==> src/rtl/matrix_window_loader_if.sv <==
// Handshake/data bundle between the pixel source, the window loader and the matrix index reader.
// The master drives pixels and control; the slave is the loader.
interface matrix_window_loader_if #(
  parameter int MAX_KERNEL = 3
);
  localparam int IDX_W = $clog2(MAX_KERNEL);
  localparam int KS_W  = $clog2(MAX_KERNEL + 1);

  // Valid/ready rule for both channels: a transfer happens on the rising clk edge where
  // valid and ready are both high; valid-side payload is don't-care otherwise.
  logic                                    clear;
  logic                                    start;
  logic [KS_W-1:0]                         k_size;
  logic                                    px_valid;
  logic [7:0]                              px_data;
  logic                                    px_ready;
  logic                                    win_valid;
  logic                                    win_ready;
  logic [MAX_KERNEL-1:0][MAX_KERNEL-1:0][7:0] window;
  logic [IDX_W-1:0]                        wr_x;
  logic [IDX_W-1:0]                        wr_y;
  logic [1:0]                              state_dbg;

  modport master (
    output clear, start, k_size, px_valid, px_data, win_ready,
    input  px_ready, win_valid, window, wr_x, wr_y, state_dbg
  );

  modport slave (
    input  clear, start, k_size, px_valid, px_data, win_ready,
    output px_ready, win_valid, window, wr_x, wr_y, state_dbg
  );
endinterface

==> src/rtl/matrix_window_loader.sv <==
// Fills a k x k pixel window (window[x][y], row-major, x fastest) from a serial stream and
// hands it to the reader with valid/ready. Optional macro WINDOW_SLIDE_EN enables stride-1 column sliding.
module matrix_window_loader #(
  parameter int MAX_KERNEL = 3
) (
  input logic                    clk,
  input logic                    n_rst,
  matrix_window_loader_if.slave  bus
);
  localparam int IDX_W = $clog2(MAX_KERNEL);
  localparam int KS_W  = $clog2(MAX_KERNEL + 1);

  typedef enum logic [1:0] {IDLE = 2'd0, FILL = 2'd1, FULL = 2'd2} state_t;

  state_t                                   state_q, state_d;
  logic [KS_W-1:0]                          k_lat_q, k_sel, k_last;
  logic [IDX_W-1:0]                         wr_x_q, wr_y_q;
  logic [MAX_KERNEL-1:0][MAX_KERNEL-1:0][7:0] win_q;
  logic                                     accept, at_last, too_big;
`ifdef WINDOW_SLIDE_EN
  logic                                     col_mode_q;
`endif

  // Only widths that can encode values above MAX_KERNEL need the upper clamp.
  if ((1 << KS_W) - 1 > MAX_KERNEL) begin : g_clamp
    assign too_big = (bus.k_size > KS_W'(MAX_KERNEL));
  end else begin : g_no_clamp
    assign too_big = 1'b0;
  end

  always_comb begin
    k_sel = bus.k_size;
    if (bus.k_size == '0 || too_big) k_sel = KS_W'(MAX_KERNEL);
  end

  assign k_last  = k_lat_q - KS_W'(1);
  assign accept  = bus.px_valid && (state_q == FILL);
  // Column-refill mode keeps wr_x at k_last, so one end condition serves both fill styles.
  assign at_last = (KS_W'(wr_x_q) == k_last) && (KS_W'(wr_y_q) == k_last);

  always_ff @(posedge clk or negedge n_rst) begin
    if (!n_rst) state_q <= IDLE;
    else        state_q <= state_d;
  end

  always_comb begin
    state_d = state_q;
    if (bus.clear) begin
      state_d = IDLE;
    end else begin
      case (state_q)
        IDLE:    if (bus.start) state_d = FILL;
        FILL:    if (accept && at_last) state_d = FULL;
        FULL:    if (bus.win_ready) state_d = FILL;
        default: state_d = IDLE;
      endcase
    end
  end

  always_ff @(posedge clk or negedge n_rst) begin
    if (!n_rst) begin
      win_q      <= '0;
      wr_x_q     <= '0;
      wr_y_q     <= '0;
      k_lat_q    <= KS_W'(MAX_KERNEL);
`ifdef WINDOW_SLIDE_EN
      col_mode_q <= 1'b0;
`endif
    end else if (bus.clear) begin
      win_q      <= '0;
      wr_x_q     <= '0;
      wr_y_q     <= '0;
`ifdef WINDOW_SLIDE_EN
      col_mode_q <= 1'b0;
`endif
    end else begin
      case (state_q)
        IDLE: begin
          if (bus.start) begin
            win_q      <= '0;
            wr_x_q     <= '0;
            wr_y_q     <= '0;
            k_lat_q    <= k_sel;
`ifdef WINDOW_SLIDE_EN
            col_mode_q <= 1'b0;
`endif
          end
        end
        FILL: begin
          if (accept) begin
            win_q[wr_x_q][wr_y_q] <= bus.px_data;
            // Position freezes on the final beat so FULL reports where the fill ended.
            if (!at_last) begin
`ifdef WINDOW_SLIDE_EN
              if (col_mode_q) begin
                wr_y_q <= wr_y_q + IDX_W'(1);
              end else
`endif
              if (KS_W'(wr_x_q) == k_last) begin
                wr_x_q <= '0;
                wr_y_q <= wr_y_q + IDX_W'(1);
              end else begin
                wr_x_q <= wr_x_q + IDX_W'(1);
              end
            end
          end
        end
        FULL: begin
          if (bus.win_ready) begin
`ifdef WINDOW_SLIDE_EN
            for (int x = 0; x < MAX_KERNEL - 1; x++) begin
              if (KS_W'(x) < k_last) win_q[x] <= win_q[x+1];
            end
            wr_x_q     <= IDX_W'(k_last);
            wr_y_q     <= '0;
            col_mode_q <= 1'b1;
`else
            wr_x_q <= '0;
            wr_y_q <= '0;
`endif
          end
        end
        default: ;
      endcase
    end
  end

  assign bus.px_ready  = (state_q == FILL);
  assign bus.win_valid = (state_q == FULL);
  assign bus.window    = win_q;
  assign bus.wr_x      = wr_x_q;
  assign bus.wr_y      = wr_y_q;
  assign bus.state_dbg = state_q;
endmodule

==> src/flat_wrapper.sv <==
// flat-port wrapper written by rule: the top's interface ports become plain ports
module matrix_window_loader_flat 
#(
  parameter int MAX_KERNEL = 3
)
  (clk, n_rst, bus_clear, bus_start, bus_k_size, bus_px_valid, bus_px_data, bus_win_ready, bus_px_ready, bus_win_valid, bus_window, bus_wr_x, bus_wr_y, bus_state_dbg);
  matrix_window_loader_if #(.MAX_KERNEL(MAX_KERNEL)) bus_i ();
  input logic clk;
  input logic n_rst;
  input wire logic [$bits(bus_i.clear)-1:0] bus_clear;
  input wire logic [$bits(bus_i.start)-1:0] bus_start;
  input wire logic [$bits(bus_i.k_size)-1:0] bus_k_size;
  input wire logic [$bits(bus_i.px_valid)-1:0] bus_px_valid;
  input wire logic [$bits(bus_i.px_data)-1:0] bus_px_data;
  input wire logic [$bits(bus_i.win_ready)-1:0] bus_win_ready;
  output wire logic [$bits(bus_i.px_ready)-1:0] bus_px_ready;
  output wire logic [$bits(bus_i.win_valid)-1:0] bus_win_valid;
  output wire logic [$bits(bus_i.window)-1:0] bus_window;
  output wire logic [$bits(bus_i.wr_x)-1:0] bus_wr_x;
  output wire logic [$bits(bus_i.wr_y)-1:0] bus_wr_y;
  output wire logic [$bits(bus_i.state_dbg)-1:0] bus_state_dbg;
  assign bus_i.clear = bus_clear;
  assign bus_i.start = bus_start;
  assign bus_i.k_size = bus_k_size;
  assign bus_i.px_valid = bus_px_valid;
  assign bus_i.px_data = bus_px_data;
  assign bus_i.win_ready = bus_win_ready;
  assign bus_px_ready = bus_i.px_ready;
  assign bus_win_valid = bus_i.win_valid;
  assign bus_window = bus_i.window;
  assign bus_wr_x = bus_i.wr_x;
  assign bus_wr_y = bus_i.wr_y;
  assign bus_state_dbg = bus_i.state_dbg;
  matrix_window_loader #(.MAX_KERNEL(MAX_KERNEL)) u_core (.clk(clk), .n_rst(n_rst), .bus(bus_i));
endmodule
==> config.mk <==
export PLATFORM = ihp-sg13g2
export DESIGN_NAME = matrix_window_loader_flat
export DESIGN_NICKNAME = d
export VERILOG_FILES = /design/src/rtl/matrix_window_loader_if.sv /design/src/rtl/matrix_window_loader.sv /design/src/flat_wrapper.sv
export SDC_FILE = /design/constraint.sdc
export NUM_CORES = 1
export LEC_CHECK = 0
export ABC_AREA = 1
export BUFFER_PORTS_ARGS = -buffer_cell sg13g2_buf_2
export CAP_MARGIN = 10
export CORE_ASPECT_RATIO = 0.6
export CORE_MARGIN = 20
export CORE_UTILIZATION = 45
export DETAILED_ROUTE_END_ITERATION = 12
export MAX_ROUTING_LAYER = Metal4
export PLACE_DENSITY_LB_ADDON = 0.05
export SLEW_MARGIN = 20
export SYNTH_ARGS = -nofsm -noshare
export SYNTH_HDL_FRONTEND = slang
export SYNTH_SLANG_ARGS = --single-unit
==> constraint.sdc <==
create_clock -name clk -period 1.15 [get_ports clk]
set_input_delay 0.23 -clock clk [delete_from_list [all_inputs] [get_ports clk]]
set_output_delay 0.23 -clock clk [all_outputs]
set_load 0.1 [all_outputs]
==> flow_summary.toml, run 1 <==
[floorplanning]
die_h_um = 131
num_rows = 23
ios = 96
die_area_sq_mm = 0.0252
taps = 0
start_util_pct = 47.3
coreArea_sq_mm = 0.0132
die_w_um = 192

[setup_path]
path_class = "reg -> reg"
cp_max_fo = 5
cp-start-kind = "register"
cp.required_ns = 1.30
setup.worst_path.end_class = "register"
r2r_slack_ns = 0.006
cp.arrival_ns = 1.30

[placed_design]
hpwl_mm = 11.3
io_buffer_count = 95
dp.cells = 481
preCtsSetupSlack_ns = -0.100
routabilityCongestion = 0.649

[synthesis]
postSynthCellCount = 354
syn_area_sq_mm = 0.00623
synth_cell_types = 23
ys.warnings.count = 1
syn-num-nets = 370
ys_ff_latch = 80
synthFlopType = "dfrbpq_1"
ys_seq_area_share_pct = 62.9
syn_area_per_cell_sq_um = 17.6

[detailed_routing]
drc_errors = 0
num_vias = 3012
totalWireLength_mm = 15.0
vias_per_cell = 5.69
wl_per_cell_um = 28.3
drtPass1Iterations = 4
antenna_left = 0
drt_iter0_markers = 120

[grt]
antenna_found_initial = 0
grt_pass1_wl_mm = 22.8
overflow = 0
grt_pass1_vias = 3287
track_usage_pct = 11.2
grt_max_degree = 17

[sta]
slew_headroom_pct = 90.6
worst_slew_pin_slew_ns = 0.236
finalSetupViolations = 0
rsz0062_at_grt = "yes"
finalClockSkew_ns = 0.0111
report.final.slew_viol_count = 0
fin_crit_sh_pct = 99.5
hold_viol = 0
fin_crit_ns = 1.14
fin_ws_ns = 0.00557
max_freq_mhz = 874
fanout_violations = 1

[clocking]
cts_tree = "built"
cts.hold.buffers_added = 0
clock-sinks = 80
clk_latency_ns = 0.30
clkSlewWorstSetupHoldPaths_ns = 0.03
cts_buffers = 17
h-tree-depth = 4
cts_root_buf = "buf_8"
cts_buffer_depth = 2

[run]
drv_cap = 0

[pwr]
power.density_mw_per_mm2 = 1140
leakagePower_nw = 356
ir_worst_vdd_v = 0.0114

[cells_and_area]
antennaDiodeCount = 0
syn_to_final_growth_pct = 37.2
nets = 532
drive_gt1_share_pct = 32.1
finalNonFillerCells = 529

[outcome]
status = "complete, but fails checks"
violations = "max-fanout violations"

[hold_path]
hp-class = "in -> reg"
synth_stat cells (all sizes together), types with 3 or more instances:
master | instances | share of area [%]
nor2b | 4 | 0.58
nand3b | 3 | 0.61
nand2b | 3 | 0.61
buf | 20 | 3.6
nor3 | 5 | 0.73
xnor2 | 3 | 0.70
inv | 24 | 2.2
dfrbpq | 80 | 63
o21ai | 87 | 13
nand3 | 13 | 1.9
nor2 | 14 | 1.8
nand2 | 92 | 11
through the flow:
step                      hold slack (ns)  utilization [%]  instance area (sq um)  setup TNS (ns)  total power [mW]
after global placement              0.276             56.2                   7400           -2.40              6.31
final                               0.115             64.9                   8550               0              9.73
after floorplan                     0.309                -                   6250          -32.70              5.73
after CTS                           0.104             63.4                   8360        -0.00637              9.58
after detailed placement            0.280             56.2                   7400           -4.06              6.33
after global routing               0.0930             64.9                   8550           -3.71              10.1
layer usage:
| layer | up-vias | track usage, % | routed length [um] |
|---|---|---|---|
| Metal5 | - | - | 0 |
| Metal1 | 1567 | - | - |
| Metal3 | 55 | 14.1 | 7350 |
| Metal2 | 1390 | 18.7 | 7310 |
| Metal4 | 0 | 0 | 319 |
flip-flops by register name, indices dropped and copies added, names as in the netlist:
register / cells
u_core.bus.state_dbg: 2
u_core.bus.window: 72
u_core.bus.wr_x: 2
u_core.bus.wr_y: 2
u_core.k_lat_q: 2
power by group:
group / internal, mW / switching (mW) / total [mW]
registers: 4.06 / 0.123 / 4.18
clock network: 2.23 / 0.926 / 3.15
logic: 0.739 / 1.66 / 2.40
total: 7.02 / 2.71 / 9.73
logic make-up after synthesis:
logic type | share of synthesized area [%]
compound gates | 13.0
buf+inv | 5.76
flops | 62.9
simple gates | 17.7
xor+xnor | 0.698
critical path, stage by stage (launching register included):
cell      delay, ns
dfrbpq_2       0.22
inv_4          0.03
nor2_2         0.04
nand2_2        0.05
inv_2          0.04
nand2b_2       0.03
nand2b_2       0.05
nor2_2         0.08
buf_2          0.11
nand3_1        0.13
buf_4          0.14
o21ai_1        0.11
worst paths after layout:
| check | from | to | depth (start not counted) |
|---|---|---|---|
| worst min register to register | u_core.bus.window[5] | u_core.bus.window[5] | 2 |
| min in group asynchronous | n_rst | u_core.bus.window[64] | 2 |
| worst max register to register | u_core.bus.state_dbg[0] | u_core.bus.window[14] | 11 |
| max in group asynchronous | n_rst | u_core.bus.window[60] | 3 |
| worst max-delay path | u_core.bus.state_dbg[0] | u_core.bus.window[14] | 11 |
| worst min-delay path | bus_k_size[1] | u_core.k_lat_q[0] | 3 |
final cells by class:
class | count | area (sq um)
multi-input combinational | 230 | 1990
timing repair buffer | 163 | 1650
fill | 655 | 4630
sequential | 80 | 3930
inverter | 24 | 138
clock buffer | 32 | 858
cell usage in the layout, fill, tap and decap left out, drive strengths merged:
cell type / netlist / layout
nand3: 13 / 13
nand3b: 3 / 3
nor2b: 4 / 4
o21ai: 87 / 87
nand2b: 3 / 3
dfrbpq: 80 / 80
nand4: 2 / 2
and3: 1 / 1
nor2: 14 / 14
inv: 24 / 24
nor4: 1 / 1
nand2: 92 / 92
xnor2: 3 / 3
buf: 20 / 195
a21oi: 2 / 2
nor3: 5 / 5
timing repair:
item,in CTS,in global routing
setup buffers,9,7
setup endpoints to repair,64,80
resized for setup,4,21
gates cloned,0,0
pin swaps,9,5
Power figures use the tool's default switching activity.
==> inputs of run 2 (changes only) <==
--- a/config.mk
+++ b/config.mk
@@ -11,9 +11,11 @@
 export CORE_ASPECT_RATIO = 0.6
 export CORE_MARGIN = 20
 export CORE_UTILIZATION = 45
+export CTS_CLUSTER_SIZE = 5
 export DETAILED_ROUTE_END_ITERATION = 12
 export MAX_ROUTING_LAYER = Metal4
 export PLACE_DENSITY_LB_ADDON = 0.05
+export RECOVER_POWER = 100
 export SLEW_MARGIN = 20
 export SYNTH_ARGS = -nofsm -noshare
 export SYNTH_HDL_FRONTEND = slang
==> run 2 against run 1 <==
The run still ends with max-fanout violations unresolved. Utilization shrank 0.22 points. Register-to-register slack is essentially flat. Clock power is essentially flat. Final area shrank 0.34%. Worst setup slack lost 0.0019 ns. Sequential share of layout area grew 0.16 points. First-iteration DRC count grew 5.0%. Total power is essentially flat. Count of clock-buffer cells in the layout is the same. Via count grew 0.13%. Critical path type unchanged. Largest power group unchanged.
==> flow_summary.toml, run 2 (same netlist as run 1, synthesis figures left out) <==
[sta]
fin_tns_setup_ns = 0
hold_viol = 0
fanout_violations = 1
finalSetupViolations = 0
finalClockSkew_ns = 0.0109
fin_crit_sh_pct = 99.7
worst_slew_pin_slew_ns = 0.236
slew_headroom_pct = 90.6
report.final.slew_viol_count = 0
max_freq_mhz = 872
fin_ws_ns = 0.00368
holdWs_ns = 0.115
fin_crit_ns = 1.15
rsz0062_at_grt = "yes"

[detailed_routing]
drtPass1Iterations = 4
antenna_left = 0
wl_metal2_mm = 7.36
totalWireLength_mm = 15.0
wl_metal4_um = 258
top_layer_used = "Metal4"
drc_errors = 0
dr_wl_metal3_mm = 7.35
vias_per_cell = 5.70
wl_per_cell_um = 28.3
drt_iter0_markers = 126
num_vias = 3016

[setup_path]
setup.worst_path.end_class = "register"
r2r_slack_ns = 0.004
reg2reg_depth = 12
cp_max_fo = 5
slowest_stage = "dfrbpq_2"
critPathTopFamily = "buffers and inverters"
cp-start-kind = "register"
cp.required_ns = 1.31
crit_path_cell_trace = "inv_4 > nor2_2 > nand2_2 > inv_2 > nand2b_2 > nand2b_2 > nor2_2 > buf_2 > nand3_1 > buf_4 > buf_8 > o21ai_1"
cp.arrival_ns = 1.31
path_class = "reg -> reg"
r2r_start = "u_core.bus.state_dbg[0]"
path_buf_inv = 5
critPathMaxStageDelay_ns = 0.22
worstReg2RegEnd = "u_core.bus.window[60]"

[cells_and_area]
drive_gt1_share_pct = 31.2
nFillCells = 658
seq_area_sq_mm = 0.00393
nets = 532
final_common_cell = "buf_2"
multi_input_area_sq_mm = 0.00199
largest_reg_flops = 72
syn_to_final_growth_pct = 36.8
antennaDiodeCount = 0
layout_common_cells = "104 x buf_2, 88 x nand2_1, 87 x o21ai_1"

[grt]
grt_max_degree = 17
antenna_found_initial = 0
grt_pass1_wl_mm = 22.8
overflow = 0
track_usage_pct = 11.2
grt_pass1_vias = 3287

[hold_path]
hold_end = "u_core.k_lat_q[0]"
hold_path.startpoint = "bus_k_size[1]"
hold_path_depth = 3
hp-class = "in -> reg"

[clocking]
cts.hold.buffers_added = 0
cts_buffer_depth = 2
cts_tree = "built"
clk_latency_ns = 0.30
clock-sinks = 80
h-tree-depth = 4
cts_root_buf = "buf_8"
cts_buffers = 17
clkSlewWorstSetupHoldPaths_ns = 0.03

[placed_design]
hpwl_mm = 11.3
io_buffer_count = 95
routabilityCongestion = 0.649
preCtsSetupSlack_ns = -0.100

[floorplanning]
ios = 96
taps = 0
coreArea_sq_mm = 0.0132
start_util_pct = 47.3
die_w_um = 192
die_area_sq_mm = 0.0252
die_h_um = 131
num_rows = 23

[pwr]
power.density_mw_per_mm2 = 1140
finalPower_mw = 9.72
leakagePower_nw = 356
ir_worst_vdd_v = 0.0114

[outcome]
status = "complete, but fails checks"
violations = "max-fanout violations"

[run]
drv_cap = 0
## run 2: per-layer routing
metal,vias up,GRT usage [%]
Metal4,0,0
Metal1,1567,-
Metal5,-,-
Metal3,49,14.1
Metal2,1400,18.7
## run 2: final cells by class
cell class | instances | share of cell area [%]
Clock buffer | 32 | 10.1
Timing Repair Buffer | 163 | 19.0
Multi-Input combinational cell | 230 | 23.3
Inverter | 24 | 1.62
Sequential cell | 80 | 46.1
## run 2: repair_timing
item                                    4_1_cts  5_1_grt
gates resized for setup                       4       21
endpoints found under the setup margin       64       80
setup buffers                                 9        7
pin swaps                                     9        5
## run 2: per-stage QoR
step           util [%]  instance area, sq um  std cells
2_1_floorplan         -                  6250        354
3_3_place_gp       56.2                  7400        481
3_5_place_dp       56.2                  7400        481
4_1_cts            63.4                  8360        522
5_1_grt            64.7                  8530        529
6_report           64.7                  8530        529
## run 2: tightest hold or removal path: cells and delay by family
| family | cells | cell delay (ns) |
|---|---|---|
| AOI/OAI and AO/OA | 1 | 0.04 |
| buffers and inverters | 1 | 0.06 |
| and+or+nand+nor | 1 | 0.04 |
## run 2: worst max-delay path by stage
stage | startpoint | endpoint | slack, ns | cells past startpoint
6_report | u_core.bus.state_dbg[0] | u_core.bus.window[60] | 0.004 | 12
5_1_grt | u_core.bus.state_dbg[0] | u_core.bus.window[62] | -0.09 | 11
4_1_cts | u_core.bus.state_dbg[0] | u_core.bus.window[39] | -0.006 | 11
3_5_place_dp | bus_clear | u_core.bus.window[26] | -0.10 | 10
3_3_place_gp | bus_clear | u_core.bus.window[3] | -0.07 | 11
2_1_floorplan | u_core.bus.state_dbg[0] | u_core.bus.window[24] | -0.46 | 12
## run 2: where the power goes
group | switching [mW] | internal [mW]
sequential | 0.124 | 4.06
combinational | 1.66 | 0.734
clock | 0.924 | 2.23
==> inputs of run 3 (changes only) <==
--- a/config.mk
+++ b/config.mk
@@ -13,6 +13,7 @@
 export CORE_UTILIZATION = 45
 export CTS_CLUSTER_SIZE = 5
 export DETAILED_ROUTE_END_ITERATION = 12
+export GPL_TIMING_DRIVEN = 0
 export MAX_ROUTING_LAYER = Metal4
 export PLACE_DENSITY_LB_ADDON = 0.05
 export RECOVER_POWER = 100
==> run 3 against run 2 <==
Global-route usage up 0.65 points. Clock power about the same. First-iteration DRC count up 36%. Largest cell class unchanged. Critical endpoint is now u_core.bus.window[42]. The flow finishes with violations (max-fanout violations, negative setup slack). Largest power group unchanged. Clock skew down 0.00089 ns. Die area unchanged.
==> flow_summary.toml, run 3 (same netlist as run 1, synthesis figures left out) <==
[outcome]
status = "complete, but fails checks"
violations = "max-fanout violations, negative setup slack"

[clocking]
clk_latency_ns = 0.30
clock-sinks = 80
clkSlewWorstSetupHoldPaths_ns = 0.03
cts_tree = "built"
cts_root_buf = "buf_8"
cts_buffer_depth = 2
cts_buffers = 17
h-tree-depth = 4

[grt]
grt_max_degree = 17
track_usage_pct = 11.9
antenna_found_initial = 0
grt_pass1_vias = 3241
grt_pass1_wl_mm = 23.8
overflow = 0

[hold_path]
hold_path_depth = 3
hp-class = "in -> reg"
hold_path.startpoint = "bus_k_size[0]"
hold_end = "u_core.k_lat_q[1]"

[setup_path]
setup.worst_path.end_class = "register"
worstReg2RegEnd = "u_core.bus.window[42]"
cp_max_fo = 8
cp.arrival_ns = 1.39
cp.required_ns = 1.30
r2r_slack_ns = -0.09
cp-start-kind = "register"
path_class = "reg -> reg"
r2r_start = "u_core.bus.state_dbg[0]"
reg2reg_depth = 11

[sta]
slew_headroom_pct = 83.0
max_freq_mhz = 807
fin_crit_ns = 1.24
fanout_violations = 1
hold_viol = 0
report.final.slew_viol_count = 0
rsz0062_at_grt = "yes"
finalSetupViolations = 69
worst_slew_pin_slew_ns = 0.425
fin_crit_sh_pct = 108
fin_ws_ns = -0.0896
fin_tns_setup_ns = -2.23
holdWs_ns = 0.103
finalClockSkew_ns = 0.00997

[pwr]
leakagePower_nw = 342
switchingPower_mw = 2.82
power_frac_seq_pct = 41.6
pwr-share-comb_pct = 27.3
ir_worst_vdd_v = 0.0107
finalPower_mw = 10.0
power.density_mw_per_mm2 = 1120
p_clk_share_pct = 31.1
power.internal_mw = 7.21
sw_frac_of_total_pct = 28.2

[detailed_routing]
totalWireLength_mm = 16.3
vias_per_cell = 5.79
wl_per_cell_um = 30.9
drt_iter0_markers = 171
antenna_left = 0
num_vias = 3050
drc_errors = 0
drtPass1Iterations = 4

[cells_and_area]
syn_to_final_growth_pct = 43.8
final_common_cell = "buf_2"
nets = 531
layout_common_cells = "90 x buf_2, 87 x o21ai_1, 75 x nand2_1, 75 x dfrbpq_1, 49 x buf_1"
nFillCells = 621
drive_gt1_share_pct = 36.2
antennaDiodeCount = 0
largest_reg_flops = 72
final_util_pct = 68.0

[placed_design]
hpwl_mm = 11.6
io_buffer_count = 95
routabilityCongestion = 0.651
preCtsSetupSlack_ns = -0.699

[floorplanning]
coreArea_sq_mm = 0.0132
die_w_um = 192
ios = 96
die_area_sq_mm = 0.0252
num_rows = 23
die_h_um = 131
start_util_pct = 47.3
taps = 0

[run]
drv_cap = 0
## run 3: power by group through the flow
stage / Sequential (mW) / Combinational, mW / Clock, mW
after floorplan: 4.76 / 0.970 / 0
after global placement: 4.22 / 2.03 / 0
after detailed placement: 4.20 / 2.13 / 0
after CTS: 4.17 / 2.48 / 3.16
after global routing: 4.20 / 2.91 / 3.27
final: 4.17 / 2.73 / 3.12
## run 3: critical path, cell delays in order, from the launching register on
cell and delay [ns]:
dfrbpq_2 0.20, nor2_2 0.07, inv_2 0.04, nor3_2 0.10
nand2b_2 0.11, nor2_2 0.05, buf_1 0.10, buf_8 0.09
o21ai_1 0.06, buf_4 0.16, nand2_1 0.07, o21ai_1 0.06
## run 3: repair_timing
action,4_1_cts,5_1_grt
gates resized for setup,61,51
hold buffers,0,0
endpoints found under the setup margin,77,80
pin swaps,5,11
setup buffers,15,9
## run 3: worst max path at each step
stage,end,start
floorplan,u_core.bus.window[24],u_core.bus.state_dbg[0]
global placement,u_core.bus.window[0],n_rst
detailed placement,u_core.bus.window[24],bus_clear
CTS,u_core.bus.window[39],u_core.bus.state_dbg[0]
global route,u_core.bus.window[24],u_core.bus.state_dbg[1]
finish,u_core.bus.window[42],u_core.bus.state_dbg[0]
## run 3: through the flow
| stage | instances | area, sq um |
|---|---|---|
| 2_1_floorplan | 354 | 6250 |
| 3_3_place_gp | 449 | 7110 |
| 3_5_place_dp | 475 | 7300 |
| 4_1_cts | 521 | 8710 |
| 5_1_grt | 527 | 8960 |
| 6_report | 527 | 8960 |
## run 3: layer usage
metal | track usage [%] | vias to the layer above | wire [um]
Metal5 | - | - | 0
Metal4 | 0 | 0 | 242
Metal3 | 14.9 | 46 | 7750
Metal2 | 19.9 | 1437 | 8310
Metal1 | - | 1567 | -
## run 3: layout make-up
cell class | instances | area (sq um) | area share [%]
Inverter | 24 | 151 | 1.68
Multi-Input combinational cell | 230 | 2060 | 23.0
Sequential cell | 80 | 3930 | 43.8
Clock buffer | 31 | 851 | 9.49
Buffer | 19 | 283 | 3.16
Timing Repair Buffer | 143 | 1690 | 18.8
